$ cat src/rtl/lc3b_types.sv
// Shared tag-width and counter-width constants for the LC-3b tag-matching
// comparators (branch target buffer and cache ways).
package lc3b_types;

    // Tag width used by the branch target buffer ways.
    localparam int unsigned BTB_TAG_W     = 10;

    // Default operand width for a generic comparator instance.
    localparam int unsigned DEFAULT_TAG_W = 16;

    // Default width of the saturating match counter.
    localparam int unsigned DEFAULT_CNT_W = 8;

endpackage : lc3b_types

$ cat src/rtl/compare.sv
// Tag comparator: combinational equal / less-than / greater-than on two
// unsigned operands, plus a registered copy of the equality result and a
// saturating count of cycles in which the operands matched.
module compare
    import lc3b_types::*;
#(
    parameter int unsigned width = DEFAULT_TAG_W,
    parameter int unsigned CNT_W = DEFAULT_CNT_W
) (
    input  logic             clk,
    input  logic             rst,
    input  logic [width-1:0] a,
    input  logic [width-1:0] b,
    output logic             out,
    output logic             lt,
    output logic             gt,
    output logic             out_q,
    output logic [CNT_W-1:0] match_count
);

    // Counter value at which counting stops.
    localparam logic [CNT_W-1:0] CNT_MAX = {CNT_W{1'b1}};

    logic             eq_s;
    logic             lt_s;
    logic             gt_s;
    logic [CNT_W-1:0] cnt_nxt_s;
    logic             out_q_r;
    logic [CNT_W-1:0] match_count_r;

    // Equality is the AND-reduction of the per-bit XNOR so every bit,
    // including the MSB, participates; works unchanged for width == 1.
    assign eq_s = &(a ~^ b);

    // Both operands are declared unsigned, so these relationals are
    // plain unsigned magnitude compares with no sign extension.
    assign lt_s = (a < b);
    assign gt_s = (a > b);

    // Combinational results go straight out so a hit is usable this cycle;
    // they ignore clk and rst and stay valid during reset.
    assign out = eq_s;
    assign lt  = lt_s;
    assign gt  = gt_s;

    // Next match count: step by one on a match, but hold once at all-ones.
    always_comb begin
        cnt_nxt_s = match_count_r;
        if (eq_s && (match_count_r != CNT_MAX)) begin
            cnt_nxt_s = match_count_r + CNT_W'(1'b1);
        end else begin
            cnt_nxt_s = match_count_r;
        end
    end

    // Registered copy of the equality result, cleared by reset.
    always_ff @(posedge clk) begin
        if (rst) begin
            out_q_r <= 1'b0;
        end else begin
            out_q_r <= eq_s;
        end
    end

    // Saturating match counter, cleared by reset regardless of the compare.
    always_ff @(posedge clk) begin
        if (rst) begin
            match_count_r <= '0;
        end else begin
            match_count_r <= cnt_nxt_s;
        end
    end

    assign out_q       = out_q_r;
    assign match_count = match_count_r;

endmodule : compare

$ cat config.mk
export PLATFORM = ihp-sg13g2
export DESIGN_NAME = compare
export DESIGN_NICKNAME = d
export VERILOG_FILES = /design/src/rtl/lc3b_types.sv /design/src/rtl/compare.sv
export SDC_FILE = /design/constraint.sdc
export NUM_CORES = 1
export LEC_CHECK = 0
export BUFFER_PORTS_ARGS = -buffer_cell sg13g2_buf_2
export CORE_AREA = 18 18 81 84
export DETAILED_ROUTE_END_ITERATION = 10
export DIE_AREA = 0 0 99 102
export PLACE_DENSITY_LB_ADDON = 0.05
export SYNTH_ARGS = -nofsm -noshare
export SYNTH_HDL_FRONTEND = slang
export SYNTH_SLANG_ARGS = --single-unit
$ cat constraint.sdc
create_clock -name clk -period 1.2 [get_ports clk]
set_input_delay 0 -clock clk [delete_from_list [all_inputs] [get_ports clk]]
set_output_delay 0 -clock clk [all_outputs]
set_load 0.005 [all_outputs]
$ cat ihp-sg13g2_excerpts/config.mk
# Some lines of ihp-sg13g2/config.mk
# A value set with ?= is a default, which the design's own settings replace.
export DONT_USE_CELLS += \
sg13g2_lgcp_1 \
sg13g2_sighold \
sg13g2_slgcp_1 \
sg13g2_dfrbp_2
export MIN_ROUTING_LAYER    ?= Metal2
export MAX_ROUTING_LAYER    ?= Metal5
$ cat ihp-sg13g2_excerpts/tech.lef
# Some lines of ihp-sg13g2/lef/sg13g2_tech.lef
LAYER Metal1
  TYPE ROUTING ;
  DIRECTION HORIZONTAL ;
  PITCH 0.42 ;
  WIDTH 0.16 ;
END Metal1
LAYER Metal2
  TYPE ROUTING ;
  DIRECTION VERTICAL ;
  PITCH 0.48 ;
  WIDTH 0.20 ;
END Metal2
LAYER Metal3
  TYPE ROUTING ;
  DIRECTION HORIZONTAL ;
  PITCH 0.42 ;
  WIDTH 0.20 ;
END Metal3
LAYER Metal4
  TYPE ROUTING ;
  DIRECTION VERTICAL ;
  PITCH 0.48 ;
  WIDTH 0.20 ;
END Metal4
LAYER Metal5
  TYPE ROUTING ;
  DIRECTION HORIZONTAL ;
  PITCH 0.42 ;
  WIDTH 0.20 ;
END Metal5
# Some lines of ihp-sg13g2/lef/sg13g2_stdcell.lef
SITE CoreSite
  CLASS CORE ;
  SIZE 0.48 BY 3.78 ;
END CoreSite
$ cat ihp-sg13g2_excerpts/setRC.tcl
# Some lines of ihp-sg13g2/setRC.tcl
# kohm/um and pF/um, for estimates until the routed wires are extracted.
set_layer_rc -layer Metal2 -resistance 2.53519E-03 -capacitance 1.69121E-04
set_layer_rc -layer Metal3 -resistance 1.54329E-03 -capacitance 1.82832E-04
set_layer_rc -layer Metal4 -resistance 6.31424E-04 -capacitance 1.66454E-04
set_layer_rc -layer Metal5 -resistance 6.84051E-04 -capacitance 8.57431E-05
set_wire_rc -signal -resistance 2.07259E-03 -capacitance 1.73072E-04
set_wire_rc -clock -resistance 2.48603E-03 -capacitance 1.44812E-04
$ cat ihp-sg13g2_excerpts/cells.lib
/* Excerpt of the cell library that the flow read, with its values unchanged. It holds, for a
   selection of cell families, the type with the most instances after synthesis (run 1). Some cells
   of the worst setup path after synthesis (run 1) are included. Delay tables are given for some
   arcs of that path. Everything else is left out. */
/* ihp-sg13g2/lib/sg13g2_stdcell_typ_1p20V_25C.lib */
library (sg13g2_stdcell_typ_1p20V_25C) {
  delay_model : table_lookup;
  capacitive_load_unit (1,pf);
  leakage_power_unit : "1pW";
  time_unit : "1ns";
  voltage_unit : "1V";
  nom_temperature : 25;
  nom_voltage : 1.2;
  operating_conditions (sg13g2_stdcell_typ_1p20V_25C) {
    process : 1;
    temperature : 25;
    voltage : 1.2;
  }
  lu_table_template (TIMING_DELAY_7x7ds1) {
    variable_1 : input_net_transition;
    variable_2 : total_output_net_capacitance;
  }
  cell (sg13g2_a21oi_1) {
    area : 9.072;
    cell_leakage_power : 114.477;
    pin (Y) {
      direction : "output";
      function : "!((A1*A2)+B1)";
      max_capacitance : 0.3;
    }
    pin (A1) {
      direction : "input";
      capacitance : 0.00301392;
    }
    pin (A2) {
      direction : "input";
      capacitance : 0.00304949;
    }
    pin (B1) {
      direction : "input";
      capacitance : 0.00287829;
    }
  }
  cell (sg13g2_and4_1) {
    area : 14.5152;
    pin (X) {
      direction : "output";
      function : "(A*B*C*D)";
      max_capacitance : 0.3;
      timing () {
        related_pin : "D";
        timing_sense : positive_unate;
        timing_type : combinational;
        cell_rise (TIMING_DELAY_7x7ds1) {
          index_1 ("0.0186, 0.0966, 0.174, 0.3294, 0.6408, 1.263, 2.5074");
          index_2 ("0.001, 0.0234, 0.039, 0.0648, 0.108, 0.18, 0.3");
          values ( \
            "0.139669, 0.222515, 0.268042, 0.340424, 0.460277, 0.659686, 0.992166", \
            "0.167619, 0.250848, 0.296248, 0.368772, 0.488779, 0.688332, 1.02136", \
            "0.188147, 0.272422, 0.317811, 0.390374, 0.51056, 0.710065, 1.04319", \
            "0.219707, 0.306693, 0.352879, 0.425586, 0.545731, 0.74549, 1.07782", \
            "0.266848, 0.358678, 0.406037, 0.478739, 0.599117, 0.799065, 1.13135", \
            "0.328531, 0.433812, 0.482444, 0.556144, 0.67682, 0.876498, 1.209", \
            "0.406744, 0.535035, 0.590055, 0.667628, 0.790693, 0.991839, 1.32368" \
          );
        }
      }
    }
    pin (A) {
      direction : "input";
      capacitance : 0.00236977;
    }
    pin (B) {
      direction : "input";
      capacitance : 0.00249579;
    }
    pin (C) {
      direction : "input";
      capacitance : 0.00249119;
    }
    pin (D) {
      direction : "input";
      capacitance : 0.00249915;
    }
  }
  cell (sg13g2_dfrbpq_1) {
    area : 48.9888;
    cell_leakage_power : 510.516;
    pin (Q) {
      direction : "output";
      function : "IQ";
      max_capacitance : 0.3;
      timing () {
        related_pin : "CLK";
        timing_sense : non_unate;
        timing_type : rising_edge;
        cell_rise (TIMING_DELAY_7x7ds1) {
          index_1 ("0.0186, 0.0966, 0.174, 0.3294, 0.6408, 1.263, 2.5074");
          index_2 ("0.001, 0.0234, 0.039, 0.0648, 0.108, 0.18, 0.3");
          values ( \
            "0.156312, 0.221556, 0.264872, 0.336742, 0.456284, 0.655461, 0.98727", \
            "0.193883, 0.259702, 0.303134, 0.374646, 0.494267, 0.693571, 1.02603", \
            "0.219552, 0.28525, 0.328671, 0.400172, 0.519756, 0.718981, 1.05283", \
            "0.258003, 0.323679, 0.367198, 0.438686, 0.558207, 0.75734, 1.0894", \
            "0.313349, 0.378983, 0.422406, 0.494019, 0.613563, 0.812697, 1.14462", \
            "0.389671, 0.455303, 0.498808, 0.570266, 0.689911, 0.889149, 1.22102", \
            "0.492522, 0.55849, 0.601935, 0.673454, 0.793027, 0.992345, 1.32417" \
          );
        }
      }
    }
    pin (CLK) {
      direction : "input";
      capacitance : 0.00276968;
    }
    pin (D) {
      direction : "input";
      capacitance : 0.00141962;
    }
    pin (RESET_B) {
      direction : "input";
      capacitance : 0.00508666;
    }
    ff (IQ,IQN) {
      clear : "RESET_B'";
      clocked_on : "CLK";
      next_state : "D";
    }
  }
  cell (sg13g2_nand2b_1) {
    area : 9.072;
    cell_leakage_power : 128.618;
    pin (Y) {
      direction : "output";
      function : "!(!A_N*B)";
      max_capacitance : 0.3;
    }
    pin (A_N) {
      direction : "input";
      capacitance : 0.00224218;
    }
    pin (B) {
      direction : "input";
      capacitance : 0.00302537;
    }
  }
  cell (sg13g2_nor2b_1) {
    area : 9.072;
    cell_leakage_power : 130.258;
    pin (Y) {
      direction : "output";
      function : "!(A+!B_N)";
      max_capacitance : 0.3;
    }
    pin (A) {
      direction : "input";
      capacitance : 0.00292348;
    }
    pin (B_N) {
      direction : "input";
      capacitance : 0.00226593;
    }
  }
}
# Cells and area after synthesis (run 1), for the excerpt's cell types
synth_cell_usage:
  columns: ["cell_type", "count", "area_um2"]
  rows:
  - ["nor2b_1", 13, 117.9]
  - ["nand2b_1", 11, 99.8]
  - ["dfrbpq_1", 9, 440.9]
  - ["a21oi_1", 6, 54.4]
  - ["and4_1", 1, 14.5]
  - ["types not in the excerpt (26)", 71, 745.7]
  - ["all cells", 111, 1473.3]

# Slew, load and delay along the worst setup path after synthesis (run 1)
# Ideal clock, no wire load.
synth_path_start:
  path_type: "register -> register"
  launch_clock_arrival_ns: 0.0000
synth_path_arcs:
  columns: ["cell_type", "arc", "edges", "input_slew_ns", "fanout", "output_load_pF", "cell_delay_ns"]
  rows:
  - ["dfrbpq_1", "CLK to Q", "rise to rise", 0.0000, 6, 0.0189, 0.1994]
  - ["and3_1", "A to X", "rise to rise", 0.0858, 2, 0.0057, 0.1332]
  - ["and4_1", "D to X", "rise to rise", 0.0434, 4, 0.0119, 0.1889]
  - ["nand3_1", "C to Y", "rise to fall", 0.0732, 4, 0.0112, 0.1385]
  - ["and3_2", "C to X", "fall to fall", 0.1200, 4, 0.0115, 0.1476]
  - ["nand4_1", "D to Y", "fall to rise", 0.0369, 1, 0.0051, 0.0545]
  - ["mux2_1", "S to X", "rise to fall", 0.0484, 1, 0.0014, 0.1526]
synth_capture:
  arrival_time_ns: 1.0147
  required_time_ns: 1.0782
  slack_ns: 0.0636

==> key figures, run 1 <==
Timing
  • F_max: 0.915 GHz
  • Setup TNS: 0 ps
  • Endpoints failing setup: 0
  • Tmin final: 1090 ps
  • Hold WS: 273 ps
  • Final period util: 0.911
  • RSZ-0062 raised after global routing: no
  • Final hold violation count: 0
  • Slew HR: 0.932
  • Tightest Pin Transition: 171 ps
  • Max-slew violation total from the final report: 0
  • Final Skew: 4.90 ps
  • Max-fanout violation count: 0

Final layout
  • Area grow syn2layout: 37.1%
  • Most common cell after layout, fill and taps aside: buf_2
  • Nets: 209
  • Layout Cells excl Fill: 174
  • Antenna diode count: 0
  • Most frequent cells in the layout: buf_2 (48), nor2b_1 (13), nand2b_1 (11), nor2_1 (11), tiehi (9)
  • Design area: a little over 2000 um2
  • Share of cells above drive strength 1: 0.316

Global route
  • Largest net degree at the start of global routing: 9
  • First-pass GRT wire length: 5.39 mm
  • Global route overflow: 0
  • Tot GR Track Use: 0.0483
  • Initial antenna violation count: 0
  • Vias in the first global route: between 800 and 900

Synth
  • #FFs+latches synth: 9
  • Seq/Total Area, Yosys: 0.299
  • Synthesized area per cell: 13.3 um2
  • Count of cell types in the netlist: 31
  • Warnings from Yosys: 1
  • Simple-Gate Fraction of Synth Area: 0.422
  • Compound-cell area share of the yosys netlist: 0.111
  • Mapped Cells: 111
  • Mux cell area share after synthesis: 0.0493
  • Top_reg_cell synth: dfrbpq_1
  • Largest family of logic cells by synthesized area: simple AND/OR/NAND/NOR gates
  • Cell area after synthesis: 1470 um2
  • Xor/xnor share of the synthesized area: 0.0591

Setup path
  • CP peak stage delay: approximately 210 ps
  • R2R cell count: 6
  • Critical Path RT: 1250 ps
  • Reg2reg setup slack: 110 ps
  • CP cell instances: and3_1 -> and4_1 -> nand3_1 -> and3_2 -> nand4_1 -> mux2_1
  • Critical Path AT: 1140 ps
  • Worst Path Max Fanout: 4
  • Buffers & Inverters on Critical Path: 0
  • Crit path launch type: flop
  • Crit path from: match_count[4]$_SDFFE_PP0P_
  • Worst path slowest cell: dfrbpq_2
  • Reg-to-Reg Start: match_count[4]$_SDFFE_PP0P_
  • Top delay family on crit path: simple AND/OR/NAND/NOR gates
  • Reg2reg end: match_count[4]$_SDFFE_PP0P_
  • CP Class: reg -> reg
  • Crit end category: flop

Floorplan
  • Area of the core: 4010 um2
  • Starting Density: 0.367
  • Die Width: slightly below 100 um
  • Die area: 10100 um2
  • IO Count: 46
  • Die Ht: 102 um
  • Core Rows: 17
  • Tapcells: 0

Min path
  • Path type of the worst min-delay path: in -> out
  • Hold path cells: 4
  • Worst Hold End: lt
  • Hold path startpoint: b[15]

Flow run
  • Max capacitance violation total: 0

Routing
  • Drt total wl: ~3.4 mm
  • First drt pass iteration count: 4
  • Vias: between 800 and 900
  • Routed vias/inst: 5.02
  • Final antenna-violating net count: 0
  • Initial DRC Count: 35
  • DR WL/cell: 19.8 um
  • # DRC: 0

Placed design
  • PortBufs: 45
  • Post-Place Cells: 169
  • GPL Wtd Cong: about 0.53
  • Post-DP HPWL: 3.02 mm
  • Area after DPL: between 1500 and 2000 um2

Clock network
  • Latest clock arrival within the worst-skew pair: 160 ps
  • CTS H-tree lvls: 1
  • Clock sink count: 9
  • Clk pin slew, worst setup/hold paths: about 60 ps
  • Number of CTS-inserted buffers: 3
  • Longest Clk Path Bufs: 2
  • CTS tree: done
  • Root Driver: buf_2

Pwr
  • Peak VDD IR: 0.000753 V
  • Pwr/cell area: 321 nW/um2
  • Leakage: 131 nW

Run status
  • Status: finished, final reports clean
per-layer routing:
metal / part of all wire / wire length (um) / vias to the layer above / track usage
Metal2: 0.60 / 2070 / 341 / 0.133
Metal4: 0.027 / 94 / 0 / 0.00235
Metal3: 0.37 / 1290 / 22 / 0.0650
Metal5: 0 / 0 / - / 0
Metal1: - / - / 510 / -
tightest hold or removal path, stage by stage:
cell and delay, ps:
buf_2 70, a21oi_1 70, a221oi_1 50, buf_2 80
kinds of logic after synthesis:
logic type,Yosys count
other,1
muxes,4
DFF,9
xor gates and xnor gates,6
AOI/OAI and AO/OA,16
and+or+nand+nor,65
buffers and inverters,10
area by class of cell:
class / count / area [um2]
Clock buffer: 3 / 27.2
Clock inverter: 1 / 5.44
Fill cell: 265 / 1990
Inverter: 8 / 58.1
Multi-Input combinational cell: 91 / 945
Sequential cell: 9 / 443
Tie cell: 9 / 65.3
Timing Repair Buffer: 53 / 475
state kept, by name, summed over array words and instances (netlist names):
signal	cells
out_q	1
match_count	8
synth_stat cells, drive strengths merged, types with 3 or more instances:
library cell   n  share of area
nand3          6          0.037
a21oi          6          0.037
and3           3          0.026
nor2          11          0.054
inv            8          0.039
nand4          4          0.030
nor2b         14          0.089
nor3           5          0.041
xor2           4          0.039
a221oi         3          0.030
nand2b        11          0.068
o21ai          6          0.037
mux2           4          0.049
dfrbpq         9           0.30
metrics by stage:
| step | util | total power (W) | worst slack, ps |
|---|---|---|---|
| 2_1_floorplan | - | 0.000476 | 63.6 |
| 3_3_place_gp | 0.491 | 0.000533 | 97.0 |
| 3_5_place_dp | 0.491 | 0.000536 | 56.1 |
| 4_1_cts | 0.503 | 0.000654 | 84.1 |
| 5_1_grt | 0.504 | 0.000680 | 14.5 |
| 6_report | 0.504 | 0.000647 | 107 |
worst max-delay path by stage:
stage,end,slack [ps],cells after the start
3_3_place_gp,match_count[4]$_SDFFE_PP0P_,100,8
2_1_floorplan,match_count[4]$_SDFFE_PP0P_,60,6
6_report,match_count[4]$_SDFFE_PP0P_,110,6
4_1_cts,match_count[3]$_SDFFE_PP0P_,80,6
3_5_place_dp,match_count[4]$_SDFFE_PP0P_,60,8
5_1_grt,match_count[3]$_SDFFE_PP0P_,10,6
repair_timing:
action / in CTS / in global routing
hold endpoints to repair: 2 / 0
hold buffers: 1 / 0
endpoints found under the setup margin: 0 / 3
resized for setup: 0 / 1
setup buffers: 0 / 0
where the power goes:
group | internal (W) | switching, W
registers | 0.000403 | 0.00000000531
clock network | 0.0000521 | 0.0000633
logic | 0.0000705 | 0.0000581
total | 0.000526 | 0.000121
(Power assumes the default switching activity.)
==> run 2, diff against run 1 <==
--- a/config.mk
+++ b/config.mk
@@ -9,6 +9,7 @@
 export CORE_AREA = 18 18 81 84
 export DETAILED_ROUTE_END_ITERATION = 10
 export DIE_AREA = 0 0 99 102
+export MAX_ROUTING_LAYER = Metal4
 export PLACE_DENSITY_LB_ADDON = 0.05
 export SYNTH_ARGS = -nofsm -noshare
 export SYNTH_HDL_FRONTEND = slang
==> key figures, run 2 (same netlist as run 1, synthesis figures left out) <==
Run status
  • Status: finished, final reports clean (unchanged)

Global route
  • Global route overflow: 0 (unchanged)
  • First-pass GRT wire length: 5.41 mm (was 5.39 mm)
  • Vias in the first global route: 896 (was 893)
  • Largest net degree at the start of global routing: 9 (unchanged)
  • Initial antenna violation count: 0 (unchanged)
  • Tot GR Track Use: 0.0667 (was 0.0483)

Routing
  • Drt total wl: 3.46 mm (was 3.45 mm)
  • Highest metal used: Metal4 (unchanged)
  • Initial DRC Count: 64 (was 35)
  • First drt pass iteration count: 4 (unchanged)
  • # DRC: 0 (unchanged)
  • DR WL Metal4: 70 um (was 94 um)
  • Vias: 873 (unchanged)
  • Final antenna-violating net count: 0 (unchanged)
  • Routed vias/inst: 5.02 (unchanged)
  • WL Metal3: 1.30 mm (was 1.29 mm)
  • Metal2 wire length: 2.09 mm (was 2.07 mm)
  • DR WL/cell: 19.9 um (was 19.8 um)

Timing
  • Final period util: 0.909 (was 0.911)
  • RSZ-0062 raised after global routing: no (unchanged)
  • F_max: 0.916 GHz (was 0.915 GHz)
  • Max-slew violation total from the final report: 0 (unchanged)
  • Setup TNS: 0 ps (unchanged)
  • Final Skew: 4.80 ps (was 4.90 ps)
  • Hold WS: 278 ps (was 273 ps)
  • Tightest Pin Transition: 174 ps (was 171 ps)
  • Slew HR: 0.931 (was 0.932)
  • Endpoints failing setup: 0 (unchanged)
  • Final worst slack: 109 ps (was 107 ps)
  • Final hold violation count: 0 (unchanged)
  • Tmin final: 1090 ps (about the same)
  • Max-fanout violation count: 0 (unchanged)

Clock network
  • CTS tree: done (unchanged)
  • Clock sink count: 9 (unchanged)
  • Longest Clk Path Bufs: 2 (unchanged)
  • Postcts setup bufs: 0 (unchanged)
  • Latest clock arrival within the worst-skew pair: 160 ps (about the same)
  • CTS H-tree lvls: 1 (unchanged)
  • Number of CTS-inserted buffers: 3 (unchanged)
  • Clk pin slew, worst setup/hold paths: 60 ps (about the same)
  • Root Driver: buf_2 (unchanged)

Setup path
  • CP cell instances: and3_1 -> and4_1 -> nand3_1 -> and3_2 -> nand4_1 -> mux2_1 (unchanged)
  • CP Class: reg -> reg (unchanged)
  • Critical Path RT: 1250 ps (about the same)
  • Critical Path AT: 1140 ps (about the same)
  • Crit path launch type: flop (unchanged)
  • Buffers & Inverters on Critical Path: 0 (unchanged)
  • Reg-to-Reg Start: match_count[4]$_SDFFE_PP0P_ (unchanged)
  • Top delay family on crit path: simple AND/OR/NAND/NOR gates (unchanged)
  • Reg2reg setup slack: 110 ps (about the same)
  • Worst Path Max Fanout: 4 (unchanged)
  • R2R cell count: 6 (unchanged)
  • Reg2reg end: match_count[4]$_SDFFE_PP0P_ (unchanged)
  • Crit path from: match_count[4]$_SDFFE_PP0P_ (unchanged)
  • Crit end category: flop (unchanged)
  • CP peak stage delay: 210 ps (about the same)
  • Worst path slowest cell: dfrbpq_2 (unchanged)

Floorplan
  • Die Width: 99 um (unchanged)
  • Core Rows: 17 (unchanged)
  • Area of the core: 4010 um2 (unchanged)
  • Die area: 10100 um2 (unchanged)
  • Die Ht: 102 um (unchanged)
  • Tapcells: 0 (unchanged)
  • IO Count: 46 (unchanged)
  • Starting Density: 0.367 (unchanged)

Final layout
  • Antenna diode count: 0 (unchanged)
  • Seq. cell area: 443 um2 (unchanged)
  • Multi-input combinational cell area: 945 um2 (unchanged)
  • Nets: 209 (unchanged)
  • # fillers: 265 (unchanged)
  • Most frequent cells in the layout: buf_2 (48), nor2b_1 (13), nand2b_1 (11), nor2_1 (11), tiehi (9) (unchanged)
  • Area grow syn2layout: 37.1% (unchanged)
  • Max reg flops: 8 (unchanged)
  • Most common cell after layout, fill and taps aside: buf_2 (unchanged)
  • Share of cells above drive strength 1: 0.316 (unchanged)

Placed design
  • GPL Wtd Cong: 0.660 (was 0.529)
  • Post-DP HPWL: 3.02 mm (unchanged)
  • Pre-CTS WS: 56.1 ps (unchanged)
  • PortBufs: 45 (unchanged)

Pwr
  • Combinational share of power: 0.200 (was 0.199)
  • Peak VDD IR: 0.000752 V (was 0.000753 V)
  • Switch Pwr: 0.000121 W (about the same)
  • Clk pwr share: 0.177 (was 0.178)
  • P_int: 0.000526 W (about the same)
  • Switching share of power: 0.187 (was 0.188)
  • Leakage: 131 nW (unchanged)
  • Pwr/cell area: 320 nW/um2 (was 321 nW/um2)
  • Reg power frac: 0.623 (about the same)

Flow run
  • Max capacitance violation total: 0 (unchanged)

Min path
  • Hold path cells: 5 (was 4)
  • Worst Hold End: lt (unchanged)
  • Path type of the worst min-delay path: in -> out (unchanged)
  • Hold path startpoint: a[15] (was b[15])
==> run 2: worst max-delay path by stage <==
| stage | end | depth (start not counted) |
|---|---|---|
| floorplan | match_count[4]$_SDFFE_PP0P_ | 6 |
| global placement | match_count[4]$_SDFFE_PP0P_ | 8 |
| detailed placement | match_count[4]$_SDFFE_PP0P_ | 8 |
| CTS | match_count[3]$_SDFFE_PP0P_ | 6 |
| global route | match_count[3]$_SDFFE_PP0P_ | 6 |
| finish | match_count[4]$_SDFFE_PP0P_ | 6 |
==> run 2: area by class of cell <==
class,count,area share
inverter,8,0.0288
multi-input combinational,91,0.468
tie,9,0.0323
sequential,9,0.219
clock inverter,1,0.00270
clock buffer,3,0.0135
timing repair buffer,53,0.235
==> run 2: tightest hold or removal path, delay by kind of cell <==
family / cells / cell delay [ps]
buffers and inverters: 2 / 140
and+or+nand+nor: 1 / 40
AOI/OAI and AO/OA: 2 / 100
==> run 2: per-stage QoR <==
| stage | total power (W) | instances | instance area [um2] | util |
|---|---|---|---|---|
| 4_1_cts | 0.000654 | 174 | 2020 | 0.503 |
| 3_5_place_dp | 0.000536 | 169 | 1970 | 0.491 |
| 3_3_place_gp | 0.000533 | 169 | 1970 | 0.491 |
| 2_1_floorplan | 0.000476 | 119 | 1530 | - |
| 5_1_grt | 0.000680 | 174 | 2020 | 0.504 |
| 6_report | 0.000647 | 174 | 2020 | 0.504 |
==> run 2: power by group through the flow <==
stage                     combinational [W]  sequential (W)  clock, W
after floorplan                   0.0000663        0.000410         0
after global placement             0.000123        0.000410         0
after detailed placement           0.000126        0.000410         0
after CTS                          0.000129        0.000403  0.000123
after global routing               0.000143        0.000402  0.000135
final                              0.000129        0.000403  0.000115
==> run 2: repair_timing <==
action / 4_1_cts / 5_1_grt
hold buffers: 1 / 0
resized for setup: 0 / 1
setup endpoints to repair: 0 / 3
hold endpoints to repair: 2 / 0
==> run 2: metal layers <==
layer,global-route usage,vias up
Metal3,0.0650,18
Metal1,-,510
Metal2,0.134,345
Metal4,0.00188,0
Metal5,-,-
==> run 3, diff against run 2 <==
==> constraint.sdc (replaced) <==
create_clock -name clk -period 1.1 [get_ports clk]
set_input_delay 0 -clock clk [delete_from_list [all_inputs] [get_ports clk]]
set_output_delay 0 -clock clk [all_outputs]
set_load 0.005 [all_outputs]
==> key figures, run 3 (same netlist as run 1, synthesis figures left out) <==
Clock network
  • Clk pin slew, worst setup/hold paths: 50 ps (was 60 ps)
  • CTS tree: done (unchanged)
  • Number of CTS-inserted buffers: 3 (unchanged)
  • CTS H-tree lvls: 1 (unchanged)
  • Longest Clk Path Bufs: 2 (unchanged)
  • PostCTS Resize Cnt: 0 (unchanged)
  • Clock sink count: 9 (unchanged)
  • Root Driver: buf_2 (unchanged)
  • Latest clock arrival within the worst-skew pair: 150 ps (was 160 ps)

Routing
  • Routed vias/inst: 4.83 (was 5.02)
  • First drt pass iteration count: 4 (unchanged)
  • DR WL/cell: 17.8 um (was 19.9 um)
  • Initial DRC Count: 44 (was 64)
  • # DRC: 0 (unchanged)
  • Final antenna-violating net count: 0 (unchanged)
  • Vias: 899 (was 873)
  • Drt total wl: 3.31 mm (was 3.46 mm)

Final layout
  • Design area: 2110 um2 (was 2020 um2)
  • Most common cell after layout, fill and taps aside: buf_2 (unchanged)
  • Multi-input combinational cell area: 945 um2 (unchanged)
  • # fillers: 259 (was 265)
  • Antenna diode count: 0 (unchanged)
  • Max reg flops: 8 (unchanged)
  • Share of cells above drive strength 1: 0.296 (was 0.316)
  • Seq. cell area: 441 um2 (was 443 um2)
  • Most frequent cells in the layout: buf_2 (49), buf_1 (18), nor2b_1 (13) (was buf_2 (48), nor2b_1 (13), nand2b_1 (11), nor2_1 (11), tiehi (9))
  • Nets: 221 (was 209)
  • Post-layout util: 0.525 (was 0.504)
  • Area grow syn2layout: 43.0% (was 37.1%)

Timing
  • RSZ-0062 raised after global routing: yes (was no)
  • Tmin final: 1030 ps (was 1090 ps)
  • F_max: 0.973 GHz (was 0.916 GHz)
  • Max-slew violation total from the final report: 0 (unchanged)
  • Setup TNS: 0 ps (unchanged)
  • Endpoints failing setup: 0 (unchanged)
  • Max-fanout violation count: 0 (unchanged)
  • Hold WS: 319 ps (was 278 ps)
  • Final hold violation count: 0 (unchanged)
  • Final period util: 0.934 (was 0.909)
  • Tightest Pin Transition: 176 ps (was 174 ps)
  • Final Skew: 0.239 ps (was 4.80 ps)
  • Slew HR: 0.930 (was 0.931)

Global route
  • Largest net degree at the start of global routing: 9 (unchanged)
  • First-pass GRT wire length: 5.33 mm (was 5.41 mm)
  • Vias in the first global route: 905 (was 896)
  • Global route overflow: 0 (unchanged)
  • Initial antenna violation count: 0 (unchanged)
  • Tot GR Track Use: 0.0648 (was 0.0667)

Pwr
  • Pwr/cell area: 337 nW/um2 (was 320 nW/um2)
  • Peak VDD IR: 0.00103 V (was 0.000752 V)
  • Total power: 0.000710 W (was 0.000647 W)
  • Leakage: 128 nW (was 131 nW)

Floorplan
  • Starting Density: 0.367 (unchanged)
  • Tapcells: 0 (unchanged)
  • Area of the core: 4010 um2 (unchanged)
  • Die Width: 99 um (unchanged)
  • Core Rows: 17 (unchanged)
  • Die Ht: 102 um (unchanged)
  • IO Count: 46 (unchanged)
  • Die area: 10100 um2 (unchanged)

Setup path
  • CP Class: reg -> reg (unchanged)
  • Critical Path AT: 1070 ps (was 1140 ps)
  • Critical Path RT: 1140 ps (was 1250 ps)
  • Crit end category: flop (unchanged)
  • Worst path slowest cell: dfrbpq_1 (was dfrbpq_2)
  • Worst Path Max Fanout: 4 (unchanged)
  • Crit path launch type: flop (unchanged)
  • CP peak stage delay: 190 ps (was 210 ps)
  • CP cell instances: and3_1 -> and4_1 -> nand3_1 -> and3_2 -> nand4_1 -> mux2_1 (unchanged)

Flow run
  • Max capacitance violation total: 0 (unchanged)

Placed design
  • PortBufs: 45 (unchanged)
  • GPL Wtd Cong: 0.685 (was 0.660)
  • Post-DP HPWL: 2.91 mm (was 3.02 mm)
  • Area after DPL: 2050 um2 (was 1970 um2)

Run status
  • Status: finished, final reports clean (unchanged)

Min path
  • Path type of the worst min-delay path: reg -> reg (was in -> out)
run 3: worst max-delay path, delay by kind of cell (launching register included):
kind             cells  cell delay (ps)
and+or+nand+nor      5              570
DFF                  1              190
muxes                1              160
run 3: metrics by stage:
stage          cells  setup slack, ps
2_1_floorplan    119             1.51
3_3_place_gp     180            -4.13
3_5_place_dp     180            -25.7
4_1_cts          185             50.4
5_1_grt          186            -13.0
6_report         186             72.8
run 3: cell type report:
cell class | count | area share
clock buffer | 3 | 0.0129
clock inverter | 1 | 0.00258
inverter | 8 | 0.0276
multi-input combinational | 91 | 0.449
sequential | 9 | 0.209
tie | 9 | 0.0310
timing repair buffer | 65 | 0.268
run 3: repair_timing:
action                     in CTS  in global routing
setup endpoints to repair       0                  3
hold endpoints to repair        2                  0
hold buffers                    1                  0
setup buffers                   0                  1
run 3: worst paths after layout:
kind	startpoint	end	slack, ps	cells past startpoint
max	match_count[2]$_SDFFE_PP0P_	match_count[4]$_SDFFE_PP0P_	70	6
min	match_count[7]$_SDFFE_PP0P_	match_count[7]$_SDFFE_PP0P_	320	2
max reg2reg	match_count[2]$_SDFFE_PP0P_	match_count[4]$_SDFFE_PP0P_	70	6
min reg2reg	match_count[7]$_SDFFE_PP0P_	match_count[7]$_SDFFE_PP0P_	320	2
run 3: power breakdown:
| group | internal, W | switching (W) | total (W) |
|---|---|---|---|
| sequential | 0.000440 | 0.00000000139 | 0.000440 |
| clock | 0.0000568 | 0.0000690 | 0.000126 |
| combinational | 0.0000807 | 0.0000638 | 0.000145 |
| total | 0.000577 | 0.000133 | 0.000710 |
run 3: routing by layer:
| layer | wire length [um] | track usage |
|---|---|---|
| Metal5 | 0 | - |
| Metal4 | 54 | 0.000940 |
| Metal3 | 1250 | 0.0632 |
| Metal2 | 2000 | 0.131 |
